**src/rtl/tx4p_fifo_push_pkg.sv**
```systemverilog
// Shared definitions for the four-phase push transmitter and its receiver.
package tx4p_fifo_push_pkg;

  localparam int DATA_W_DEFAULT = 8;

  typedef enum logic [1:0] {
    ST_IDLE = 2'd0,
    ST_REQ  = 2'd1,
    ST_WAIT = 2'd2
  } state_t;

endpackage

```
**src/rtl/tx4p_fifo_push_sync_chain.sv**
```systemverilog
// Single-bit multi-flop synchroniser for a level crossing into clk.
// Shared with the matching receiver, which uses it on req.
module sync_chain #(
  parameter int STAGES = 2
) (
  input  logic clk,
  input  logic reset,
  input  logic d,
  output logic q
);

  logic [STAGES-1:0] flops;

  // Shift the asynchronous level through the chain; all flops clear on reset.
  always_ff @(posedge clk or negedge reset) begin
    if (!reset) flops <= '0;
    else        flops <= {flops[STAGES-2:0], d};
  end

  assign q = flops[STAGES-1];

endmodule

```
**src/rtl/tx4p_fifo_push.sv**
```systemverilog
// Buffered four-phase push transmitter: words from the local core are queued
// in a small FIFO and sent one at a time over a req/ack handshake.
//
// state   | meaning
// --------+-------------------------------------------------------------
// ST_IDLE | no word in flight; launch the FIFO head once ack_s is low
// ST_REQ  | req high with output_tx stable; waiting for ack_s to rise
// ST_WAIT | req dropped; waiting for ack_s to return low
module tx4p_fifo_push
  import tx4p_fifo_push_pkg::*;
#(
  parameter int DATA_W      = DATA_W_DEFAULT,
  parameter int DEPTH       = 4,
  parameter int SYNC_STAGES = 2
) (
  input  logic              clk,
  input  logic              reset,
  input  logic              v,
  input  logic [DATA_W-1:0] input_tx,
  output logic              ready,
  input  logic              ack,
  output logic              req,
  output logic [DATA_W-1:0] output_tx,
  output logic              f,
  output logic              busy,
  output logic              ovf
);

  localparam int PW = $clog2(DEPTH);
  localparam int CW = PW + 1;

  logic [DATA_W-1:0] mem [DEPTH];
  logic [PW-1:0]     wr_ptr;
  logic [PW-1:0]     rd_ptr;
  logic [CW-1:0]     count;
  logic              push;
  logic              pop;
  logic              ack_s;
  logic              ack_d;
  logic              req_nxt;
  state_t            state;
  state_t            state_nxt;

  // Ready comes from the registered count only, so a pop never frees a slot
  // for a push in the same cycle.
  assign ready = (count != CW'(DEPTH));
  assign push  = v & ready;
  assign busy  = (count != '0) | (state != ST_IDLE);

  sync_chain #(.STAGES(SYNC_STAGES)) u_ack_sync (
    .clk   (clk),
    .reset (reset),
    .d     (ack),
    .q     (ack_s)
  );

  // FIFO storage; contents need no reset since count gates every read.
  always_ff @(posedge clk) begin
    if (push) mem[wr_ptr] <= input_tx;
  end

  // FIFO pointers, occupancy and the sticky overflow flag.
  always_ff @(posedge clk or negedge reset) begin
    if (!reset) begin
      wr_ptr <= '0;
      rd_ptr <= '0;
      count  <= '0;
      ovf    <= 1'b0;
    end else begin
      if (push) wr_ptr <= wr_ptr + PW'(1);
      if (pop)  rd_ptr <= rd_ptr + PW'(1);
      case ({push, pop})
        2'b10:   count <= count + CW'(1);
        2'b01:   count <= count - CW'(1);
        default: count <= count;
      endcase
      if (v & ~ready) ovf <= 1'b1;
    end
  end

  // Handshake next-state logic; a launch pops the head into output_tx.
  always_comb begin
    state_nxt = state;
    req_nxt   = req;
    pop       = 1'b0;
    case (state)
      ST_IDLE: begin
        if ((count != '0) && !ack_s) begin
          pop       = 1'b1;
          req_nxt   = 1'b1;
          state_nxt = ST_REQ;
        end
      end
      ST_REQ: begin
        if (ack_s) begin
          req_nxt   = 1'b0;
          state_nxt = ST_WAIT;
        end
      end
      ST_WAIT: begin
        if (!ack_s) state_nxt = ST_IDLE;
      end
      default: begin
        req_nxt   = 1'b0;
        state_nxt = ST_IDLE;
      end
    endcase
  end

  // State, registered req/output_tx, and the completion pulse, which is
  // gated by ST_REQ so an ack still high out of reset cannot fire it.
  always_ff @(posedge clk or negedge reset) begin
    if (!reset) begin
      state     <= ST_IDLE;
      req       <= 1'b0;
      output_tx <= '0;
      ack_d     <= 1'b0;
      f         <= 1'b0;
    end else begin
      state <= state_nxt;
      req   <= req_nxt;
      if (pop) output_tx <= mem[rd_ptr];
      ack_d <= ack_s;
      f     <= ack_s & ~ack_d & (state == ST_REQ);
    end
  end

endmodule

```
**config.mk**
```make
export PLATFORM = ihp-sg13g2
export DESIGN_NAME = tx4p_fifo_push
export DESIGN_NICKNAME = d
export VERILOG_FILES = /design/src/rtl/tx4p_fifo_push_pkg.sv /design/src/rtl/tx4p_fifo_push_sync_chain.sv /design/src/rtl/tx4p_fifo_push.sv
export SDC_FILE = /design/constraint.sdc
export NUM_CORES = 1
export LEC_CHECK = 0
export ABC_AREA = 1
export BUFFER_PORTS_ARGS = -buffer_cell sg13g2_buf_4
export CORE_UTILIZATION = 58
export CTS_CLUSTER_DIAMETER = 80
export DETAILED_ROUTE_END_ITERATION = 16
export GPL_TIMING_DRIVEN = 0
export PLACE_DENSITY = 0.86
export SLEW_MARGIN = 30
export SYNTH_ARGS = -nofsm -noshare
export SYNTH_HDL_FRONTEND = slang
export SYNTH_HIERARCHICAL = 1
export SYNTH_SLANG_ARGS = --single-unit
```
**constraint.sdc**
```tcl
create_clock -name clk -period 1.1 [get_ports clk]
set_input_delay 0.11 -clock clk [delete_from_list [all_inputs] [get_ports clk]]
set_output_delay 0.11 -clock clk [all_outputs]
set_load 0.03 [all_outputs]
```
==> summary.md, run 1 <==
| Metric | Value |
|---|---|
| Clock edge transition at the registers on the reported setup and hold paths | `50 ps` |
| Largest net degree at the start of global routing | `9` |
| Core area | `0.007679 mm2` |
| Number of failing setup endpoints in the final timing report | `0` |
| P_leak | `0.1641 uW` |
| Final-report max-slew violation count | `0` |
| Req. time, crit path | `roughly 1200 ps` |
| Clock insertion delay at the later pin of the skew report | `230 ps` |
| Arrival @ worst endpoint | `1140 ps` |
| Minimum setup slack among reg-to-reg paths | `60 ps` |
| Maximum operating frequency | `0.9633 GHz` |
| Result of the run | `completed` |
| Peak supply drop | `7.156 mV` |
| Startpoint type of the worst setup path | `register` |
| Post-route insts no fill | `between 300 and 400` |
| Detail-routed via count per cell | `5.441` |
| Die ar. | `~0.015 mm2` |
| Post-route DRC | `0` |
| Count of different cell masters after synthesis | `19` |
| Net count of the finished layout | `401` |
| Pins over their fanout limit | `0` |
| Effective utilization at floorplan | `59.85%` |
| Classification of the worst-slack hold path | `input port to asynchronous set/reset pin` |
| Commonest register cell after synthesis | `sg13g2_dfrbpq_1` |
| Placement row count | `23` |
| Post-DP HPWL | `between 6 and 7 mm` |
| Number of buffers created by CTS | `9` |
| Die boundary height | `124.0 um` |
| Category of the worst setup path capture point | `register` |
| Final critical-path required period | `~1000 ps` |
| Number of max-cap violations | `0` |
| Number of warnings printed during yosys synthesis | `4` |
| Final clock skew | `roughly 5.3 ps` |
| Crit path max fanout | `8` |
| GRT Util Overall | `between 7 and 8%` |
| Cell types occupying the most area after synthesis | `sg13g2_dfrbpq_1 59%, sg13g2_nand2_1 18%, sg13g2_nor2_1 4.4%` |
| # diodes | `0` |
| Worst setup slack before clock tree synthesis | `-220.8 ps` |
| Worst Hold Slack | `55.33 ps` |
| Final cycle utilization of the critical path | `94.38%` |
| Final-layout fill cell count | `between 300 and 400` |
| Number of nets still failing antenna checks after routing | `0` |
| Share of cells above drive strength 1 | `17.01%` |
| Highest-count cells in the layout ignoring fill and taps | `115 x sg13g2_nand2_1, 52 x sg13g2_dfrbpq_1, 40 x sg13g2_buf_4` |
| Die X-Extent | `124.0 um` |
| Register area share after synthesis | `58.63%` |
| Kind of critical path | `register to register` |
| Clock tree from TritonCTS | `built` |
| Worst-case clock buffer depth | `2` |
| Global route overflow | `0` |
| Number of levels in the clock H-tree | `3` |
| Number of global-route vias before repair | `2121` |
| Power, Total | `7273 uW` |
| Wire length of the first global-routing pass | `about 14 mm` |
| Wire length reported by the detailed router | `8.324 mm` |
| Synthesis-stage register bit count | `55` |
| Routed wirelength normalized by instance count | `21.45 um` |
| Actual transition at the worst max-transition pin | `approximately 230 ps` |
| Post-synthesis instance area | `around 0.0046 mm2` |
| Gp weighted congestion | `0.4853` |
| Final setup margin | `61.86 ps` |
| Final-layout setup total negative slack | `0 ps` |
| Total number of vias | `~2100` |
| Syn_area_per_cell | `15.47 um2` |
| Cell type with the highest aggregate area in the netlist | `sg13g2_dfrbpq_1` |
| Number of ports placed on the die boundary | `25` |
| Root buffer selected by CTS | `sg13g2_buf_4` |
| Power per standard cell area | `1298 mW/mm2` |
| CTS Sinks | `55` |
| Initial antenna violation count | `0` |
| Port Buf Inserts | `24` |
| Starting DRC count in detailed routing | `roughly 130` |
| Number of instances in the placed design | `roughly 370` |
| Num tapcells | `0` |
| Fraction of post-synthesis cell area in the top cell type by area | `roughly three fifths` |
| Cells after synthesis | `297` |
| Final hold violation count | `0` |
| Worst rel slew slack | `90.82%` |
| Number of iterations in the first detailed-routing pass | `4` |
| Leading cell type in the layout, fill and taps excluded | `sg13g2_nand2_1` |
| Area growth from synthesis to layout | `21.91%` |
[cell usage after synthesis, types with 3 or more instances]
master / n
sg13g2_xnor2_1: 3
sg13g2_nand2_2: 3
sg13g2_inv_1: 22
sg13g2_nor2_1: 28
sg13g2_o21ai_1: 12
sg13g2_nand2_1: 116
sg13g2_dfrbpq_1: 55
sg13g2_a21oi_1: 3
sg13g2_a22oi_1: 8
sg13g2_nand3_1: 14
sg13g2_nand2b_1: 16
sg13g2_buf_2: 5
[routing by layer]
metal | part of all wire (%) | wire length, um | vias up | track usage [%]
Metal1 | - | - | 1124 | -
Metal2 | 53 | 4375 | 911 | 21.73
Metal3 | 41 | 3424 | 76 | 11.05
Metal4 | 6.3 | 524 | 0 | 0.2754
Metal5 | 0 | 0 | - | 0
[per-stage QoR]
stage / util (%) / instance area [um2]
2_1_floorplan: - / 4821
3_3_place_gp: 67.32 / 5169
3_5_place_dp: 68.64 / 5271
4_1_cts: 71.83 / 5516
5_1_grt: 72.97 / 5603
6_report: 72.97 / 5603
[what timing repair did]
action	4_1_cts	5_1_grt
setup buffers	6	5
hold buffers	1	0
endpoints found under the hold margin	1	0
endpoints found under the setup margin	43	38
pin swaps	2	3
resized for setup	16	12
[state kept, by name, summed over array words and instances (netlist names)]
register	cells
f	1
state	2
rd_ptr	2
req	1
ovf	1
ack_d	1
count	3
mem	32
u_ack_sync/flops	2
output_tx	8
wr_ptr	2
[critical path: stages, from the launching register on]
cell and delay (ps):
sg13g2_dfrbpq_1 180, sg13g2_buf_2 80, sg13g2_buf_4 120, sg13g2_buf_1 130, sg13g2_buf_2 160, sg13g2_o21ai_1 70
sg13g2_nor2_1 60, sg13g2_nor2_1 50, sg13g2_a22oi_1 60
[kinds of logic (layout without fill, tap and decap cells)]
kind of cell | Yosys count | after routing | synth area share, %
and+or+nand+nor | 182 | 182 | 30.72
other | 1 | 32 | 0.1579
AOI/OAI and AO/OA | 23 | 23 | 4.850
buffers and inverters | 33 | 93 | 4.698
xor gates and xnor gates | 3 | 3 | 0.9476
DFF | 55 | 55 | 58.63
[report_power, final]
part	total [uW]	switching [uW]	internal [uW]
registers	4190	297	3890
clock network	703	398	305
logic	2380	1360	1020
[path summary, 6_finish.rpt]
| path | startpoint | to | cells after the start |
|---|---|---|---|
| max | rd_ptr[0] | output_tx[6] | 8 |
| min | reset | wr_ptr[1] | 1 |
| max reg2reg | rd_ptr[0] | output_tx[6] | 8 |
| min reg2reg | u_ack_sync/flops[0] | u_ack_sync/flops[1] | 0 |
| max in group asynchronous | reset | u_ack_sync/flops[0] | 3 |
| min in group clk | input_tx[0] | mem[0][0] | 3 |
[layout make-up]
type                       count  area (um2)  share of cell area, %
clock buffer                   9       130.6                  2.332
tie                           32       232.2                  4.145
timing repair buffer          50       618.7                  11.04
sequential                    55        2700                  48.19
multi-input combinational    208        1691                  30.18
clock inverter                 1       5.443                0.09715
buffer                         7       59.88                  1.069
inverter                      26       165.1                  2.947
Power figures use the tool's default switching activity.
==> run 2: changes to the inputs <==
Settings changed: BUFFER_PORTS_ARGS -buffer_cell sg13g2_buf_4 to not set, CORE_UTILIZATION 58 to 65, DONT_BUFFER_PORTS set to 1, PLACE_DENSITY 0.86 to 0.91.
Clock period 1.1 ns to 1.2 ns, I/O delays scaled along.
==> run 2 against run 1 <==
  * Utilization is 7.5 points higher
  * Flip-flop and latch count stayed put
  * Combinational power is 25% lower
  * Register-to-register slack hardly changed
  * Largest power group unchanged
==> summary.md, run 2 (synthesized netlist as in run 1, its figures left out) <==
| Metric | Value |
|---|---|
| Gp weighted congestion | `0.4626 (-4.7%)` |
| Switching power share of the total | `29.26% (+0.97 points)` |
| Post-route DRC | `0 (unchanged)` |
| Largest Register | `mem` |
| Startpoint type of the worst setup path | `register` |
| Effective utilization at floorplan | `69.32% (+9.5 points)` |
| Root buffer selected by CTS | `sg13g2_buf_4` |
| Number of failing setup endpoints in the final timing report | `0 (unchanged)` |
| Global route overflow | `0 (unchanged)` |
| Initial antenna violation count | `0 (unchanged)` |
| Highest-count cells in the layout ignoring fill and taps | `115 x sg13g2_nand2_1, 53 x sg13g2_dfrbpq_1, 32 x sg13g2_tiehi` |
| Peak supply drop | `6.275 mV (-12%)` |
| Number of nets still failing antenna checks after routing | `0 (unchanged)` |
| Number of ports placed on the die boundary | `25 (unchanged)` |
| Number of iterations in the first detailed-routing pass | `4 (unchanged)` |
| Crit path max fanout | `8 (unchanged)` |
| Largest net degree at the start of global routing | `24 (+15)` |
| Internal portion of total power | `4575 uW (-12%)` |
| Req. time, crit path | `1300 ps (+100 ps)` |
| # diodes | `0 (unchanged)` |
| Number of global-route vias before repair | `2049 (-3.4%)` |
| Classification of the worst-slack hold path | `input port to register` |
| Die X-Extent | `119.1 um (-4.0%)` |
| Largest register FFs | `32 (unchanged)` |
| Starting DRC count in detailed routing | `116 (-7.9%)` |
| Detail-routed via count per cell | `5.641 (+3.7%)` |
| Worst Hold Slack | `38.21 ps (-17.11 ps)` |
| Final-layout setup total negative slack | `0 ps (unchanged)` |
| P_leak | `0.1135 uW (-31%)` |
| Power per standard cell area | `1212 mW/mm2 (-6.7%)` |
| Wire length reported by the detailed router | `8.503 mm (+2.2%)` |
| Final clock skew | `3.946 ps (-1.334 ps)` |
| Final-report max-slew violation count | `0 (unchanged)` |
| Category of the worst setup path capture point | `register` |
| Worst rel slew slack | `88.25% (-2.6 points)` |
| Core area | `0.006630 mm2 (-14%)` |
| Final-layout fill cell count | `260 (-24%)` |
| Placement row count | `21 (-8.7%)` |
| Net count of the finished layout | `383 (-4.5%)` |
| Worst-case clock buffer depth | `2 (unchanged)` |
| Pins over their fanout limit | `0 (unchanged)` |
| CTS Sinks | `55 (unchanged)` |
| Largest registers ranked by flip-flop count | `mem: 32 flops, output_tx: 8 flops, count: 3 flops` |
| Routed wirelength normalized by instance count | `22.98 um (+7.1%)` |
| Number of buffers created by CTS | `9 (unchanged)` |
| Wire length of the first global-routing pass | `13.30 mm (-2.6%)` |
| Share of power burned in the clock network | `10.1% (+0.4 points)` |
| Num tapcells | `0 (unchanged)` |
| Combinational power share | `27.8% (-4.9 points)` |
| Final cycle utilization of the critical path | `95.51% (+1.1 points)` |
| Final hold violation count | `0 (unchanged)` |
| Port Buf Inserts | `0 (-100%)` |
| Clock tree from TritonCTS | `built` |
| Sw power | `1892 uW (-8.0%)` |
| Die boundary height | `119.1 um (-4.0%)` |
| Clock edge transition at the registers on the reported setup and hold paths | `50 ps (about the same)` |
| Seq pwr share | `62.2% (+4.6 points)` |
| GRT Util Overall | `8.738% (+0.84 points)` |
| Clock insertion delay at the later pin of the skew report | `230 ps (about the same)` |
| Number of levels in the clock H-tree | `3 (unchanged)` |
| Final critical-path required period | `1146 ps (+108.0 ps)` |
| Result of the run | `completed` |
| Post-DP HPWL | `5.923 mm (-4.4%)` |
| Number of max-cap violations | `0 (unchanged)` |
| Maximum operating frequency | `0.8725 GHz (-9.4%)` |
| Total number of vias | `2087 (-1.1%)` |
| Arrival @ worst endpoint | `1250 ps (+110 ps)` |
| Leading cell type in the layout, fill and taps excluded | `sg13g2_nand2_1` |
| Share of cells above drive strength 1 | `10.54% (-6.5 points)` |
| Area growth from synthesis to layout | `16.15%` |
| Kind of critical path | `register to register` |
| Die ar. | `0.01418 mm2 (-7.8%)` |
| Actual transition at the worst max-transition pin | `294.6 ps (+64.43 ps)` |
-- run 2: changes by cell type in the layout (fill, tap and decap cells not counted) --
cell | previous run | this run
sg13g2_dlygate4sd3_1 | 1 | 10
sg13g2_buf_2 | 8 | 12
sg13g2_inv_2 | 1 | 2
sg13g2_inv_4 | 4 | 3
sg13g2_buf_1 | 16 | 15
sg13g2_buf_4 | 40 | 10
sg13g2_dfrbpq_1 | 52 | 53
sg13g2_dfrbpq_2 | 3 | 2
-- run 2: final timing paths --
| kind | from | slack (ps) | end | cells past startpoint |
|---|---|---|---|---|
| worst min-delay path | v | 40 | ovf | 2 |
| worst max register to register | u_ack_sync/flops[1] | 50 | output_tx[1] | 8 |
| worst max-delay path | u_ack_sync/flops[1] | 50 | output_tx[1] | 8 |
| worst min register to register | u_ack_sync/flops[0] | 200 | u_ack_sync/flops[1] | 0 |
| min in group asynchronous | reset | 410 | rd_ptr[1] | 1 |
| max in group asynchronous | reset | 240 | ack_d | 3 |
-- run 2: routing by layer --
layer	wire (um)	global-route usage (%)	up-vias	part of all wire [%]
Metal5	0	0	-	0
Metal4	553	0.3358	0	6.5
Metal3	3322	11.97	66	39
Metal2	4627	24.24	931	54
Metal1	-	-	1090	-
-- run 2: per-stage QoR --
step                      util (%)  setup WS (ps)  std cells  power [uW]  instance area (um2)
after floorplan                  -          232.1        328        5145                 4821
final                        80.51          53.88        370        6467                 5338
after global routing         80.51         -16.28        370        6853                 5338
after CTS                    79.12          6.614        361        6379                 5245
after detailed placement     73.92         -227.8        339        5655                 4901
after global placement       72.71         -37.74        328        5479                 4821
-- run 2: worst max-delay path, cell delays in order, from the launching register on --
cell and delay, ps:
sg13g2_dfrbpq_1 220, sg13g2_nor2_2 80, sg13g2_nand2_2 80, sg13g2_inv_1 70, sg13g2_nand2_2 80, sg13g2_buf_2 140, sg13g2_buf_2 110, sg13g2_buf_2 120
sg13g2_a22oi_1 110
-- run 2: timing repair --
| item | 4_1_cts | 5_1_grt |
|---|---|---|
| hold buffers | 10 | 0 |
| endpoints found under the hold margin | 56 | 0 |
| pin swaps | 3 | 4 |
| gates resized for setup | 10 | 9 |
| setup buffers | 2 | 6 |
| endpoints found under the setup margin | 30 | 39 |
-- run 2: power by group through the flow --
stage / combinational, uW / clock, uW / sequential [uW]
6_report: 1790 / 653 / 4020
3_5_place_dp: 1610 / 0 / 4040
5_1_grt: 2040 / 738 / 4080
3_3_place_gp: 1460 / 0 / 4020
2_1_floorplan: 1220 / 0 / 3930
4_1_cts: 1700 / 667 / 4010
-- run 2: cell type report --
type	instances	area, um2	area share, %
flip-flops and latches	55	2698	50.54
plain buffers	7	59.88	1.122
clock inverters	1	5.443	0.1020
repair buffers	32	359.3	6.730
clock buffers	9	130.6	2.447
multi-input cells	208	1691	31.68
inverters	26	161.5	3.025
tie cells	32	232.2	4.351
==> run 3: changes to the inputs <==
Settings changed: CORE_UTILIZATION 65 to 61, PLACE_DENSITY 0.91 to 0.86, SLEW_MARGIN 30 to 20.
Clock period 1.2 ns to 1.1 ns, I/O delays scaled along.
==> run 3 against run 2 <==
  * Clock skew up 2.5 ps
  * Non-clock buffer count is 1 higher
  * Largest power group unchanged
  * Hold slack got worse by 18 ps
  * Die area grew 4.6%
  * Sequential share of layout area decreased by 0.91 points
  * Register-to-register slack about the same
==> summary.md, run 3 (synthesized netlist as in run 1, its figures left out) <==
| Metric | Value |
|---|---|
| Worst setup path end | `output_tx[1]` |
| Root buffer selected by CTS | `sg13g2_buf_4` |
| Clock edge transition at the registers on the reported setup and hold paths | `50 ps (about the same)` |
| Post-route DRC | `0 (unchanged)` |
| Wire length reported by the detailed router | `8.525 mm (+0.26%)` |
| Maximum operating frequency | `0.9535 GHz (+9.3%)` |
| Req. time, crit path | `1210 ps (-90 ps)` |
| Final cycle utilization of the critical path | `95.35% (-0.16 points)` |
| Combinational power share | `29.1% (+1.3 points)` |
| Net count of the finished layout | `384 (+0.26%)` |
| Crit path max fanout | `8 (unchanged)` |
| Number of max-cap violations | `0 (unchanged)` |
| Peak supply drop | `8.746 mV (+39%)` |
| Largest Register | `mem` |
| Number of cells traversed by the worst register-to-register path | `8 (unchanged)` |
| Largest net degree at the start of global routing | `24 (unchanged)` |
| Classification of the worst-slack hold path | `input port to register` |
| Number of global-route vias before repair | `2030 (-0.93%)` |
| Highest-count cells in the layout ignoring fill and taps | `111 x sg13g2_nand2_1, 53 x sg13g2_dfrbpq_1, 32 x sg13g2_tiehi` |
| Final-report max-slew violation count | `0 (unchanged)` |
| Kind of critical path | `register to register` |
| Pins over their fanout limit | `0 (unchanged)` |
| Leading cell type in the layout, fill and taps excluded | `sg13g2_nand2_1` |
| Arrival @ worst endpoint | `1160 ps (-90 ps)` |
| Port Buf Inserts | `0 (unchanged)` |
| Result of the run | `completed` |
| Final critical-path required period | `1049 ps (-97.30 ps)` |
| Worst rel slew slack | `88.83% (+0.57 points)` |
| Origin of the worst setup path | `count[1]` |
| Routed wirelength normalized by instance count | `22.98 um (about the same)` |
| CP Cell Sequence | `nor2_2, buf_1, nand2_1, nand2_2, buf_4, buf_2, buf_4, a22oi_1` |
| # diodes | `0 (unchanged)` |
| Number of levels in the clock H-tree | `3 (unchanged)` |
| Core area | `0.007185 mm2 (+8.4%)` |
| Post-DP HPWL | `6.042 mm (+2.0%)` |
| Total number of vias | `2081 (-0.29%)` |
| Final-layout setup total negative slack | `0 ps (unchanged)` |
| Largest registers ranked by flip-flop count | `mem: 32 flops, output_tx: 8 flops, count: 3 flops` |
| CTS Sinks | `55 (unchanged)` |
| Share of cells above drive strength 1 | `12.67% (+2.1 points)` |
| Worst-path cell with the longest stage delay | `sg13g2_dfrbpq_2` |
| Number of failing setup endpoints in the final timing report | `0 (unchanged)` |
| Area occupied by multi-input gates | `0.001713 mm2 (+1.3%)` |
| Wire length on Metal3 | `3.162 mm (-4.8%)` |
| Power per standard cell area | `1320 mW/mm2 (+8.9%)` |
| Crit path largest cell delay | `200 ps (-20 ps)` |
| Number of iterations in the first detailed-routing pass | `4 (unchanged)` |
| P_leak | `0.1444 uW (+27%)` |
| Number of nets still failing antenna checks after routing | `0 (unchanged)` |
| Sequential standard cell area | `0.002698 mm2 (unchanged)` |
| Die boundary height | `121.8 um (+2.3%)` |
| Detail-routed via count per cell | `5.609 (-0.56%)` |
| Metal2 wire length | `4.694 mm (+1.4%)` |
| Seq pwr share | `61.1% (-1.1 points)` |
| Number of buffers created by CTS | `9 (unchanged)` |
| GRT Util Overall | `8.188% (-0.55 points)` |
| Starting DRC count in detailed routing | `118 (+1.7%)` |
| Die ar. | `0.01484 mm2 (+4.6%)` |
| Hold_sp | `v` |
| Startpoint type of the worst setup path | `register` |
| Category of the worst setup path capture point | `register` |
| Share of power burned in the clock network | `9.8% (-0.3 points)` |
| Die X-Extent | `121.8 um (+2.3%)` |
| Initial antenna violation count | `0 (unchanged)` |
| Total length of routed Metal4 wires | `667 um (+21%)` |
| Start of the worst register-to-register path | `count[1]` |
| R2R Path End | `output_tx[1]` |
| Minimum setup slack among reg-to-reg paths | `50 ps (about the same)` |
| Finished Core Util | `75.66% (-4.9 points)` |
| Worst-case clock buffer depth | `2 (unchanged)` |
| Placement row count | `22 (+4.8%)` |
| Switching power share of the total | `29.13% (-0.12 points)` |
| Sw power | `2090 uW (+10%)` |
| Final clock skew | `6.403 ps (+2.457 ps)` |
| Area growth from synthesis to layout | `18.28%` |
| Gp weighted congestion | `0.4840 (+4.6%)` |
| Largest register FFs | `32 (unchanged)` |
| Setup repair after global routing missed its margin | `yes` |
| Most prevalent standard cell on the critical path | `sg13g2_buf_4` |
| Actual transition at the worst max-transition pin | `280.2 ps (-14.40 ps)` |
| Num tapcells | `0 (unchanged)` |
| Clock insertion delay at the later pin of the skew report | `230 ps (about the same)` |
| Number of ports placed on the die boundary | `25 (unchanged)` |
| Worst Hold Slack | `20.08 ps (-18.13 ps)` |
| Effective utilization at floorplan | `63.96% (-5.4 points)` |
| Final hold violation count | `0 (unchanged)` |
| Global route overflow | `0 (unchanged)` |
| Uppermost layer routed | `Metal4` |
| Clock tree from TritonCTS | `built` |
| Wire length of the first global-routing pass | `13.04 mm (-1.9%)` |
| Internal portion of total power | `5084 uW (+11%)` |
| Final-layout fill cell count | `299 (+15%)` |
-- run 3: cell types whose count changed in the layout (fill, tap and decap cells not counted) --
cell | previous run | this run
sg13g2_buf_2 | 12 | 8
sg13g2_buf_1 | 15 | 13
sg13g2_buf_4 | 10 | 15
sg13g2_nor3_1 | 2 | 1
sg13g2_nand2_2 | 4 | 8
sg13g2_inv_2 | 2 | 0
sg13g2_inv_4 | 3 | 5
sg13g2_nand2_1 | 115 | 111
sg13g2_buf_8 | 1 | 3
sg13g2_nor3_2 | 2 | 3
-- run 3: per-stage QoR --
step                      instance area [um2]  worst slack (ps)  power [uW]  instances
after floorplan                          4821             132.1        5613        328
after global placement                   4821            -114.7        5959        328
after detailed placement                 4901            -253.0        6176        339
after CTS                                5316           0.05029        7028        367
after global routing                     5436            -27.44        7583        371
final                                    5436             51.18        7175        371
-- run 3: timing repair --
action                                 4_1_cts  5_1_grt
pin swaps                                    4        5
gates cloned                                 0        0
endpoints found under the hold margin       56        0
hold buffers                                10        0
setup endpoints to repair                   43       44
setup buffers                                8        2
gates resized for setup                     19       18
-- run 3: worst min-delay path by stage --
| stage | end | slack, ps | cells past startpoint |
|---|---|---|---|
| floorplan | u_ack_sync/flops[0] | 140 | 0 |
| global placement | u_ack_sync/flops[0] | 140 | 0 |
| detailed placement | u_ack_sync/flops[0] | 140 | 0 |
| CTS | ovf | 0.5 | 2 |
| global route | ovf | 8 | 2 |
| finish | ovf | 20 | 2 |
-- run 3: power by group through the flow --
| stage | combinational [uW] | clock (uW) | sequential (uW) |
|---|---|---|---|
| 2_1_floorplan | 1330 | 0 | 4280 |
| 3_3_place_gp | 1580 | 0 | 4380 |
| 3_5_place_dp | 1770 | 0 | 4410 |
| 4_1_cts | 1920 | 721 | 4380 |
| 5_1_grt | 2360 | 780 | 4450 |
| 6_report | 2080 | 703 | 4390 |
-- run 3: cell type report --
type	count	share of cell area (%)
inverters	26	3.104
multi-input cells	208	31.51
flip-flops and latches	55	49.63
tie cells	32	4.272
clock inverters	1	0.1001
clock buffers	9	2.403
repair buffers	33	7.844
plain buffers	7	1.135
-- run 3: worst max-delay path, delay by kind of cell (launching register included) --
kind / cells / cell delay [ps]
compound gates: 1 / 70
buf+inv: 4 / 440
flops: 1 / 200
simple gates: 3 / 220
-- run 3: metal layers --
metal,GRT usage (%),up-vias
Metal1,-,1091
Metal2,22.77,887
Metal5,0,-
Metal4,0.2894,0
Metal3,11.13,103
